$ cat src/rtl/rs_alloc_issue_ctrl_if.sv
// rs_alloc_issue_ctrl_if: dispatch, entry-status and issue signals between the RS array and its controller.
interface rs_alloc_issue_ctrl_if #(
    parameter int RS_DEPTH   = 16,
    parameter int DISP_WIDTH = 2,
    parameter int FU_NUM     = 8
);
    localparam int IW = $clog2(RS_DEPTH);
    localparam int TW = $clog2(FU_NUM);
    logic [DISP_WIDTH-1:0]          disp_valid_i;
    logic [DISP_WIDTH-1:0]          disp_grant_o;
    logic [DISP_WIDTH-1:0][IW-1:0]  disp_idx_o;
    logic [RS_DEPTH-1:0]            disp_enable_o;
    logic                           disp_stall_o;
    logic [RS_DEPTH-1:0]            entry_empty_i;
    logic [RS_DEPTH-1:0]            entry_ready_i;
    logic [RS_DEPTH-1:0][TW-1:0]    entry_fu_type_i;
    logic [FU_NUM-1:0]              fu_avail_i;
    logic [RS_DEPTH-1:0]            issue_o;
    logic [FU_NUM-1:0]              issue_valid_o;
    logic [FU_NUM-1:0][IW-1:0]      issue_idx_o;
    logic [IW:0]                    free_cnt_o;
    modport master (
        output disp_valid_i, entry_empty_i, entry_ready_i, entry_fu_type_i, fu_avail_i,
        input  disp_grant_o, disp_idx_o, disp_enable_o, disp_stall_o,
        input  issue_o, issue_valid_o, issue_idx_o, free_cnt_o
    );
    modport slave (
        input  disp_valid_i, entry_empty_i, entry_ready_i, entry_fu_type_i, fu_avail_i,
        output disp_grant_o, disp_idx_o, disp_enable_o, disp_stall_o,
        output issue_o, issue_valid_o, issue_idx_o, free_cnt_o
    );
endinterface

$ cat src/rtl/rs_alloc_issue_ctrl.sv
// rs_alloc_issue_ctrl: RS entry allocation, per-FU round-robin issue select and free-entry count.
// Optional RS_CTRL_PERF_EN adds saturating stall/issue counters and a free-count consistency check.
module rs_alloc_issue_ctrl #(
    parameter int RS_DEPTH   = 16,
    parameter int DISP_WIDTH = 2,
    parameter int FU_NUM     = 8
) (
    input  logic clock,
    input  logic reset,
    input  logic flush,
    rs_alloc_issue_ctrl_if.slave bus
`ifdef RS_CTRL_PERF_EN
    ,
    output logic [31:0] perf_stall_cycles_o,
    output logic [31:0] perf_issue_cnt_o
`endif
);
    localparam int IW = $clog2(RS_DEPTH);
    localparam int TW = $clog2(FU_NUM);
    localparam int CW = IW + 1;

    logic                          kill;
    logic [CW-1:0]                 free_q;
    logic [FU_NUM-1:0][IW-1:0]     rr_q;
    logic [DISP_WIDTH-1:0]         lane_has;
    logic [DISP_WIDTH-1:0][IW-1:0] lane_idx;
    logic [DISP_WIDTH-1:0]         grant;
    logic [FU_NUM-1:0]             iv;
    logic [FU_NUM-1:0][IW-1:0]     ii;

    assign kill = reset | flush;

    // Lane k is offered the k-th lowest empty entry.
    always_comb begin : find_empty
        int n;
        n = 0;
        lane_has = '0;
        lane_idx = '0;
        for (int i = 0; i < RS_DEPTH; i++) begin
            if (bus.entry_empty_i[i]) begin
                for (int k = 0; k < DISP_WIDTH; k++) begin
                    if (n == k) begin
                        lane_has[k] = 1'b1;
                        lane_idx[k] = IW'(i);
                    end
                end
                n = n + 1;
            end
        end
    end

    always_comb begin : alloc
        logic ok;
        ok = ~kill;
        grant = '0;
        bus.disp_idx_o = '0;
        bus.disp_enable_o = '0;
        for (int k = 0; k < DISP_WIDTH; k++) begin
            ok = ok & bus.disp_valid_i[k] & lane_has[k];
            grant[k] = ok;
            if (ok) begin
                bus.disp_idx_o[k] = lane_idx[k];
                bus.disp_enable_o[lane_idx[k]] = 1'b1;
            end
        end
    end

    assign bus.disp_grant_o = grant;
    assign bus.disp_stall_o = ~kill & |(bus.disp_valid_i & ~grant);

    always_comb begin : select
        logic [IW-1:0] e;
        e = '0;
        iv = '0;
        ii = '0;
        bus.issue_o = '0;
        for (int f = 0; f < FU_NUM; f++) begin
            for (int j = 0; j < RS_DEPTH; j++) begin
                e = rr_q[f] + IW'(j);
                if (!kill && !iv[f] && bus.fu_avail_i[f] && bus.entry_ready_i[e] &&
                    !bus.entry_empty_i[e] && bus.entry_fu_type_i[e] == TW'(f)) begin
                    iv[f] = 1'b1;
                    ii[f] = e;
                end
            end
        end
        for (int f = 0; f < FU_NUM; f++)
            if (iv[f]) bus.issue_o[ii[f]] = 1'b1;
    end

    assign bus.issue_valid_o = iv;
    assign bus.issue_idx_o   = ii;
    assign bus.free_cnt_o    = free_q;

    always_ff @(posedge clock) begin
        if (kill) begin
            free_q <= CW'(RS_DEPTH);
            rr_q   <= '0;
        end else begin
            free_q <= free_q - CW'($countones(grant)) + CW'($countones(bus.issue_o));
            for (int f = 0; f < FU_NUM; f++)
                if (iv[f]) rr_q[f] <= ii[f] + IW'(1);
        end
    end

`ifdef RS_CTRL_PERF_EN
    logic [32:0] issue_sum;
    assign issue_sum = {1'b0, perf_issue_cnt_o} + 33'($countones(bus.issue_o));

    // Flush does not clear the counters; both saturate at all-ones.
    always_ff @(posedge clock) begin
        if (reset) begin
            perf_stall_cycles_o <= '0;
            perf_issue_cnt_o    <= '0;
        end else begin
            if (bus.disp_stall_o && !(&perf_stall_cycles_o))
                perf_stall_cycles_o <= perf_stall_cycles_o + 32'd1;
            perf_issue_cnt_o <= issue_sum[32] ? '1 : issue_sum[31:0];
        end
    end

`ifndef SYNTHESIS
    logic seen_reset_q;
    always_ff @(posedge clock) begin
        if (reset) seen_reset_q <= 1'b1;
        else if (seen_reset_q) assert (free_q == CW'($countones(bus.entry_empty_i)));
    end
`endif
`endif
endmodule

$ cat src/flat_wrapper.sv
// flat-port wrapper written by rule: the top's interface ports become plain ports
module rs_alloc_issue_ctrl_flat 
#(
    parameter int RS_DEPTH   = 16,
    parameter int DISP_WIDTH = 2,
    parameter int FU_NUM     = 8
)
  (clock, reset, flush, bus_disp_valid_i, bus_entry_empty_i, bus_entry_ready_i, bus_entry_fu_type_i, bus_fu_avail_i, bus_disp_grant_o, bus_disp_idx_o, bus_disp_enable_o, bus_disp_stall_o, bus_issue_o, bus_issue_valid_o, bus_issue_idx_o, bus_free_cnt_o);
  rs_alloc_issue_ctrl_if #(.RS_DEPTH(RS_DEPTH), .DISP_WIDTH(DISP_WIDTH), .FU_NUM(FU_NUM)) bus_i ();
  input  logic clock;
  input  logic reset;
  input  logic flush;
  input wire logic [$bits(bus_i.disp_valid_i)-1:0] bus_disp_valid_i;
  input wire logic [$bits(bus_i.entry_empty_i)-1:0] bus_entry_empty_i;
  input wire logic [$bits(bus_i.entry_ready_i)-1:0] bus_entry_ready_i;
  input wire logic [$bits(bus_i.entry_fu_type_i)-1:0] bus_entry_fu_type_i;
  input wire logic [$bits(bus_i.fu_avail_i)-1:0] bus_fu_avail_i;
  output wire logic [$bits(bus_i.disp_grant_o)-1:0] bus_disp_grant_o;
  output wire logic [$bits(bus_i.disp_idx_o)-1:0] bus_disp_idx_o;
  output wire logic [$bits(bus_i.disp_enable_o)-1:0] bus_disp_enable_o;
  output wire logic [$bits(bus_i.disp_stall_o)-1:0] bus_disp_stall_o;
  output wire logic [$bits(bus_i.issue_o)-1:0] bus_issue_o;
  output wire logic [$bits(bus_i.issue_valid_o)-1:0] bus_issue_valid_o;
  output wire logic [$bits(bus_i.issue_idx_o)-1:0] bus_issue_idx_o;
  output wire logic [$bits(bus_i.free_cnt_o)-1:0] bus_free_cnt_o;
  assign bus_i.disp_valid_i = bus_disp_valid_i;
  assign bus_i.entry_empty_i = bus_entry_empty_i;
  assign bus_i.entry_ready_i = bus_entry_ready_i;
  assign bus_i.entry_fu_type_i = bus_entry_fu_type_i;
  assign bus_i.fu_avail_i = bus_fu_avail_i;
  assign bus_disp_grant_o = bus_i.disp_grant_o;
  assign bus_disp_idx_o = bus_i.disp_idx_o;
  assign bus_disp_enable_o = bus_i.disp_enable_o;
  assign bus_disp_stall_o = bus_i.disp_stall_o;
  assign bus_issue_o = bus_i.issue_o;
  assign bus_issue_valid_o = bus_i.issue_valid_o;
  assign bus_issue_idx_o = bus_i.issue_idx_o;
  assign bus_free_cnt_o = bus_i.free_cnt_o;
  rs_alloc_issue_ctrl #(.RS_DEPTH(RS_DEPTH), .DISP_WIDTH(DISP_WIDTH), .FU_NUM(FU_NUM)) u_core (.clock(clock), .reset(reset), .flush(flush), .bus(bus_i));
endmodule
$ cat config.mk
export PLATFORM = asap7
export DESIGN_NAME = rs_alloc_issue_ctrl_flat
export DESIGN_NICKNAME = d
export VERILOG_FILES = /design/src/rtl/rs_alloc_issue_ctrl_if.sv /design/src/rtl/rs_alloc_issue_ctrl.sv /design/src/flat_wrapper.sv
export SDC_FILE = /design/constraint.sdc
export NUM_CORES = 2
export LEC_CHECK = 0
export BUFFER_PORTS_ARGS = -buffer_cell BUFx2_ASAP7_75t_R
export CAP_MARGIN = 20
export CELL_PAD_IN_SITES_DETAIL_PLACEMENT = 1
export CELL_PAD_IN_SITES_GLOBAL_PLACEMENT = 1
export CORE_ASPECT_RATIO = 0.9
export CORE_MARGIN = 1
export CORE_UTILIZATION = 35
export CORNER = WC
export CTS_CLUSTER_DIAMETER = 30
export DETAILED_ROUTE_END_ITERATION = 16
export PLACE_DENSITY = 0.74
export SYNTH_ARGS = -nofsm -noshare
export SYNTH_HDL_FRONTEND = slang
export SYNTH_SLANG_ARGS = --single-unit
$ cat constraint.sdc
# times in ps, capacitances in fF
create_clock -name clock -period 4410 [get_ports clock]
set_input_delay 441 -clock clock [delete_from_list [all_inputs] [get_ports clock]]
set_output_delay 441 -clock clock [all_outputs]
set_load 2 [all_outputs]
After elaboration in Yosys (flattened, before gate mapping)
Index checks and enable logic that the tools add are counted.
- bits in registers: 37
- bits of input ports: 93
- word-level logic and storage cells: 2546
- add/subtract/negate cells: 160
- $lt $le $gt $ge: 148
- eq/ne operators: 127
- multiplexer cells: 1162
- bitwise gates (word level): 17
- reductions and logical operators: 923
- operator list (cell ; number):
    binary-select mux 3 bit (select 4 bit) ; 128
    binary-select mux 1 bit (select 4 bit) ; 256
    less-than comparator 4 x 5 -> 1 bit (second input constant) ; 138
    logical AND 1 bit ; 642
    two-way mux 4 bit ; 158
    logical NOT 32 bit ; 15
    equality test 32 x 2 -> 1 bit (second input constant) ; 14
    two-way mux 32 bit ; 14
    two-way mux 1 bit ; 428
    adder 32 x 2 -> 32 bit (second input constant) ; 13
    two-way mux 3 bit ; 128
    adder 4 bit (second input constant) ; 64
    logical NOT 1 bit ; 249
    equality test 3 bit (second input constant) ; 64
    two-way mux 16 bit ; 10
    adder 4 x 3 -> 4 bit (second input constant) ; 32
    bitwise OR 16 bit ; 8
    two-way mux 8 bit ; 14
    equality test 3 x 2 -> 1 bit (second input constant) ; 32
    adder 4 x 1 -> 4 bit (second input constant) ; 16
    adder 4 x 2 -> 4 bit (second input constant) ; 16
    equality test 3 x 1 -> 1 bit (second input constant) ; 16
    logical NOT 3 bit ; 16
    adder 5 bit ; 8
    14 further kinds ; 58

Longest topological paths before layout
- word-level depth: 136
- gate-level depth with buffers: 40
- depth with buffers taken out: 34

Worst setup path before layout
No wires, ideal clock.
- path type: input to register
- from: input port bus_entry_empty_i[2]
- to: register u_core.free_q[4], in the netlist u_core.bus.free_cnt_o[4]
- library setup time: 9.3 ps
- data arrival time: 2106.5 ps
- data required time: 4400.7 ps
- setup slack: 2294.2 ps
- cell stages on the path: 36
- cells stage by stage: BUFx3 > INVx2 > BUFx3 > FAx1 > XOR2x2 > XNOR2x2 > XNOR2x2 > XNOR2x2 > XNOR2x2 > XNOR2x2 > XNOR2x2 > XNOR2x2 > OR2x2 > OA22x2 > OA211x2 > INVx1 > NAND2x1 > OA21x2 > BUFx3 > NAND2x1 > FAx1 > INVx1 > FAx1 > INVx1 > FAx1 > INVx1 > FAx1 > INVx1 > FAx1 > INVx1 > FAx1 > INVx1 > FAx1 > XOR2x2 > OR3x1 > AO21x1
- longest elaborated chain between the ends: 135
- elaborated cells between the ends (all ways): 1543
- those cells by class: 30 x add/sub; 16 x order compare; 13 x eq/ne; 589 x mux; 10 x bitwise; 885 x reduce/logical
- RTL lines (what ; RTL line ; source):
    start: declaration ; flat_wrapper.sv:14 ; input wire logic [$bits(bus_i.entry_empty_i)-1:0] bus_entry_empty_i;
    branches (longest 134 deep; another with adder 32 x 2 -> 32 bit) ; n/a ;
    adder 5 bit (*) ; rs_alloc_issue_ctrl.sv:100 ; free_q <= free_q - CW'($countones(grant)) + CW'($countones(bus.issue_o));
    end signal: assignment ; rs_alloc_issue_ctrl.sv:97 ; free_q <= CW'(RS_DEPTH);
    end signal: assignment ; rs_alloc_issue_ctrl.sv:100 ;
    end: declaration ; rs_alloc_issue_ctrl.sv:23 ; logic [CW-1:0] free_q;
Every way passes the cells marked *. The select of a mux whose other input is x is not followed.
A chain may end at the register's enable or synchronous reset.

Worst setup path in the final report
- from: input port bus_entry_empty_i[5]
- to: register u_core.free_q[4], in the netlist u_core.bus.free_cnt_o[4]
- longest elaborated chain between the ends: 135
- elaborated cells between the ends (all ways): 1522
- those cells by class: 27 x add/sub; 16 x order compare; 10 x eq/ne; 577 x mux; 10 x bitwise; 882 x reduce/logical
- RTL lines (what ; RTL line ; source):
    binary-select mux 1 bit (select 4 bit) ; rs_alloc_issue_ctrl.sv:81 ; !bus.entry_empty_i[e] && bus.entry_fu_type_i[e] == TW'(f)) begin
    two-way mux 1 bit (implied by the code) ; rs_alloc_issue_ctrl.sv:81 ;
    logical NOT 1 bit ; rs_alloc_issue_ctrl.sv:81 ;
    logical AND 1 bit ; rs_alloc_issue_ctrl.sv:80 ; if (!kill && !iv[f] && bus.fu_avail_i[f] && bus.entry_ready_i[e] &&
    logical AND 1 bit ; rs_alloc_issue_ctrl.sv:81 ;
    two-way mux 1 bit ; rs_alloc_issue_ctrl.sv:80 ;
    logical NOT 1 bit ; rs_alloc_issue_ctrl.sv:80 ;
    logical AND 1 bit (4 in a row) ; rs_alloc_issue_ctrl.sv:80 ;
    [114 not listed] ; n/a ;
    two-way mux 16 bit ; rs_alloc_issue_ctrl.sv:88 ; if (iv[f]) bus.issue_o[ii[f]] = 1'b1;
    bitwise OR 16 bit (no line) ; n/a ;
    two-way mux 16 bit ; rs_alloc_issue_ctrl.sv:88 ;
    bitwise OR 16 bit (no line) ; n/a ;
    two-way mux 16 bit ; rs_alloc_issue_ctrl.sv:88 ;
    adder 1 x 1 -> 2 bit (implied by the code) ; rs_alloc_issue_ctrl.sv:100 ;
    adder 5 bit (implied by the code) (3 in a row) ; rs_alloc_issue_ctrl.sv:100 ;
    adder 5 bit (*) ; rs_alloc_issue_ctrl.sv:100 ;
Mark *: on every way between the ends. The rest lies on a longest branch, timed or not. The select of a mux whose other input is x is not followed.

==> results.yml <==
die:
  dieWidth_um: 41.2
  row_count: 130
  die_area_sq_mm: 0.00154
  io_pins: 181
  initial_core_util: 0.353
  fp.coreArea_sq_mm: 0.00137
  chipHeight_um: 37.3
routing:
  remaining_drc_errors: 0
  dr_wl_m3_mm: 9.46
  avgRoutedWirePerCell_um: 4.67
  viasPerCell: 11.2
  vias: 53300
  drt-total-wl_mm: 22.1
  route.m4.wl_mm: 4.45
  drtIter0Drc: 2008
  m2_length_mm: 6.53
  firstDrtPassIters: 5
  detail-route-antenna-nets: 0
setup_path:
  cp_common_cell: "INVx1"
  end_kind: "flop"
  cp.arrival_ps: 2419
  start_kind: "primary input"
  cpPeakStageDelay_ps: 160
  worstPathMaxFanout: 21
  crit_type: "in2reg"
  critPathSlowestCell: "INVx1"
  required_ps: 4488
clock_tree:
  cts_sinks: 37
  ctsHoldBuffers: 0
  clockRootBuffer: "BUFx8"
  htree_num_levels: 2
  cts_post_setup_buffers_inserted: 0
  cts_resized: 0
  cts_buffer_depth: 2
  path_clk_slew_ps: 31
  cts_tree: "built"
  cts_made_buffers: 5
  clk_latency_ps: 84
timing:
  max_slew_margin: 0.105
  rsz0062_at_grt: "no"
  hold_violations: 0
  finalCritPeriodShare: 0.531
  fmax_mhz: 427
  skew_ps: 6.36
  tns_ps: 0
  worstMarginPinSlew_ps: 286
  fin_crit_ps: 2341
  worst_slack_ps: 2069
  setup_viol: 0
  slew_viol_final: 0
power_and_ir_drop:
  p_comb_frac: 0.939
  clkPwrFrac: 0.016
  ir_worst_vdd_v: 0.000723
  p_leak_nw: 6350
  seq_power_share: 0.045
  p_total_mw: 0.492
  switching_share: 0.577
  power_switching_mw: 0.284
  p_int_mw: 0.201
  powerDensity_mw_per_mm2: 1020
yosys:
  syn_inst: 4581
  synthTopCellsByArea: "OR3x1 (6.8%), NAND2x1 (6.0%), OA211x2 (5.8%), AO21x1 (5.6%), AND3x1 (5.4%)"
  async_flop_share: 0
  syn_avg_cell_area_sq_um: 0.106
  synth_seq_cells: 37
  yosys_warnings: 1
  syn_area_sq_um: 484
  synth_top_area_frac: 0.0679
  syn_nets: 4691
  yosys.area.top_type: "OR3x1"
  ys.flop_type: "DFFHQNx1"
  synth.distinct_cells: 56
  seq_area_frac_synth: 0.0223
place:
  portBuffers: 180
  dp_worst_setup_slack_ps: 2035
  hpwl_mm: 16.6
  gp_congestion: 0.731
min_path:
  min_path_type: "reg2reg"
layout:
  drive_gt1_frac: 0.340
  final_common_cell: "OR3x1"
  mostFrequentLayoutCells: "OR3x1 (376), NAND2x1 (331), AO21x1 (308)"
  post-route-util: 0.350
  areaGrowthSynthToFinish_pct: -0.819
  insertedDiodeCount: 0
  nets: 4522
global_route:
  grt_overflow: 0
  grt_pass1_vias: 44000
  grt_max_degree: 73
  grt_use_total: 0.162
  grt_pass1_wl_mm: 29.9
status:
  status: "finished, final reports clean"
flow_run:
  maxCapViolCount: 0
registers in the layout (all words and copies together), names as in the netlist:
| register | count |
|---|---|
| u_core.bus.free_cnt_o | 5 |
| u_core.rr_q | 32 |
cell usage after synthesis, types with 42 or more instances:
cell type and count:
AND2x2 288, AND3x1 300, AND4x1 167, AND5x1 49
AO211x2 80, AO21x1 308, AO221x1 86, AO22x1 48
AO32x1 101, AOI211x1 70, AOI21x1 83, BUFx2 342
BUFx3 64, INVx1 223, NAND2x1 331, NAND3x1 42
NOR2x1 202, NOR3x1 42, OA211x2 240, OA21x2 171
OAI21x1 70, OR2x2 134, OR3x1 376, OR4x1 221
OR5x1 58, XNOR2x2 137
cell type report:
cell class / instances / area [sq um]
Sequential cell: 37 / 11.1
Fill cell: 8679 / 894
Clock buffer: 5 / 0.875
Timing Repair Buffer: 253 / 18.7
Inverter: 243 / 11.2
Clock inverter: 3 / 0.262
Tap cell: 326 / 9.51
Multi-Input combinational cell: 3872 / 429
critical path: cells and delay by family:
family          cells  cell delay, ps
buf+inv             9             474
fa+ha+maj           7             402
simple gates       12             768
compound gates      5             260
xor+xnor            1              54
power by group through the flow:
stage	registers [mW]	clock network [mW]	logic [mW]
after global routing	0.0223	0.00829	0.474
after global placement	0.0220	0	0.449
after detailed placement	0.0221	0	0.452
final	0.0221	0.00801	0.461
after floorplan	0.0139	0	0.394
after CTS	0.0218	0.00790	0.453
cell families (layout without fill, tap and decap cells):
group,Yosys count,count (layout),share of synthesized area
buf+inv,672,504,0.0926
compound gates,1460,1460,0.387
xor+xnor,167,167,0.0554
simple gates,2224,2224,0.435
flops,37,37,0.0223
fa+ha+maj,21,21,0.00825
through the flow:
stage               cells  hold slack [ps]  cell area, sq um
global route         4739              148               480
detailed placement   4731              142               479
CTS                  4739              142               480
floorplan            4581              133               484
global placement     4731              140               479
finish               4739              141               480
layer usage:
layer  vias to the layer above  part of all wire  global-route usage
M2                       28100              0.29               0.348
M6                          49             0.013             0.00756
M1                       17100                 -                   -
M5                         236             0.060              0.0524
M3                        6506              0.43               0.298
M4                        1274              0.20              0.0908
M7                           -            0.0042             0.00529
worst paths after layout:
path	end	start	slack, ps	depth (start not counted)
max	u_core.bus.free_cnt_o[4]$_SDFF_PP1_	bus_entry_empty_i[5]	2069	34
min	u_core.bus.free_cnt_o[4]$_SDFF_PP1_	u_core.bus.free_cnt_o[4]$_SDFF_PP1_	141	3
max reg2reg	u_core.bus.free_cnt_o[4]$_SDFF_PP1_	u_core.rr_q[5]$_SDFFE_PP0P_	2258	32
min reg2reg	u_core.bus.free_cnt_o[4]$_SDFF_PP1_	u_core.bus.free_cnt_o[4]$_SDFF_PP1_	141	3
No activity file was read; power rests on OpenSTA's default activity.
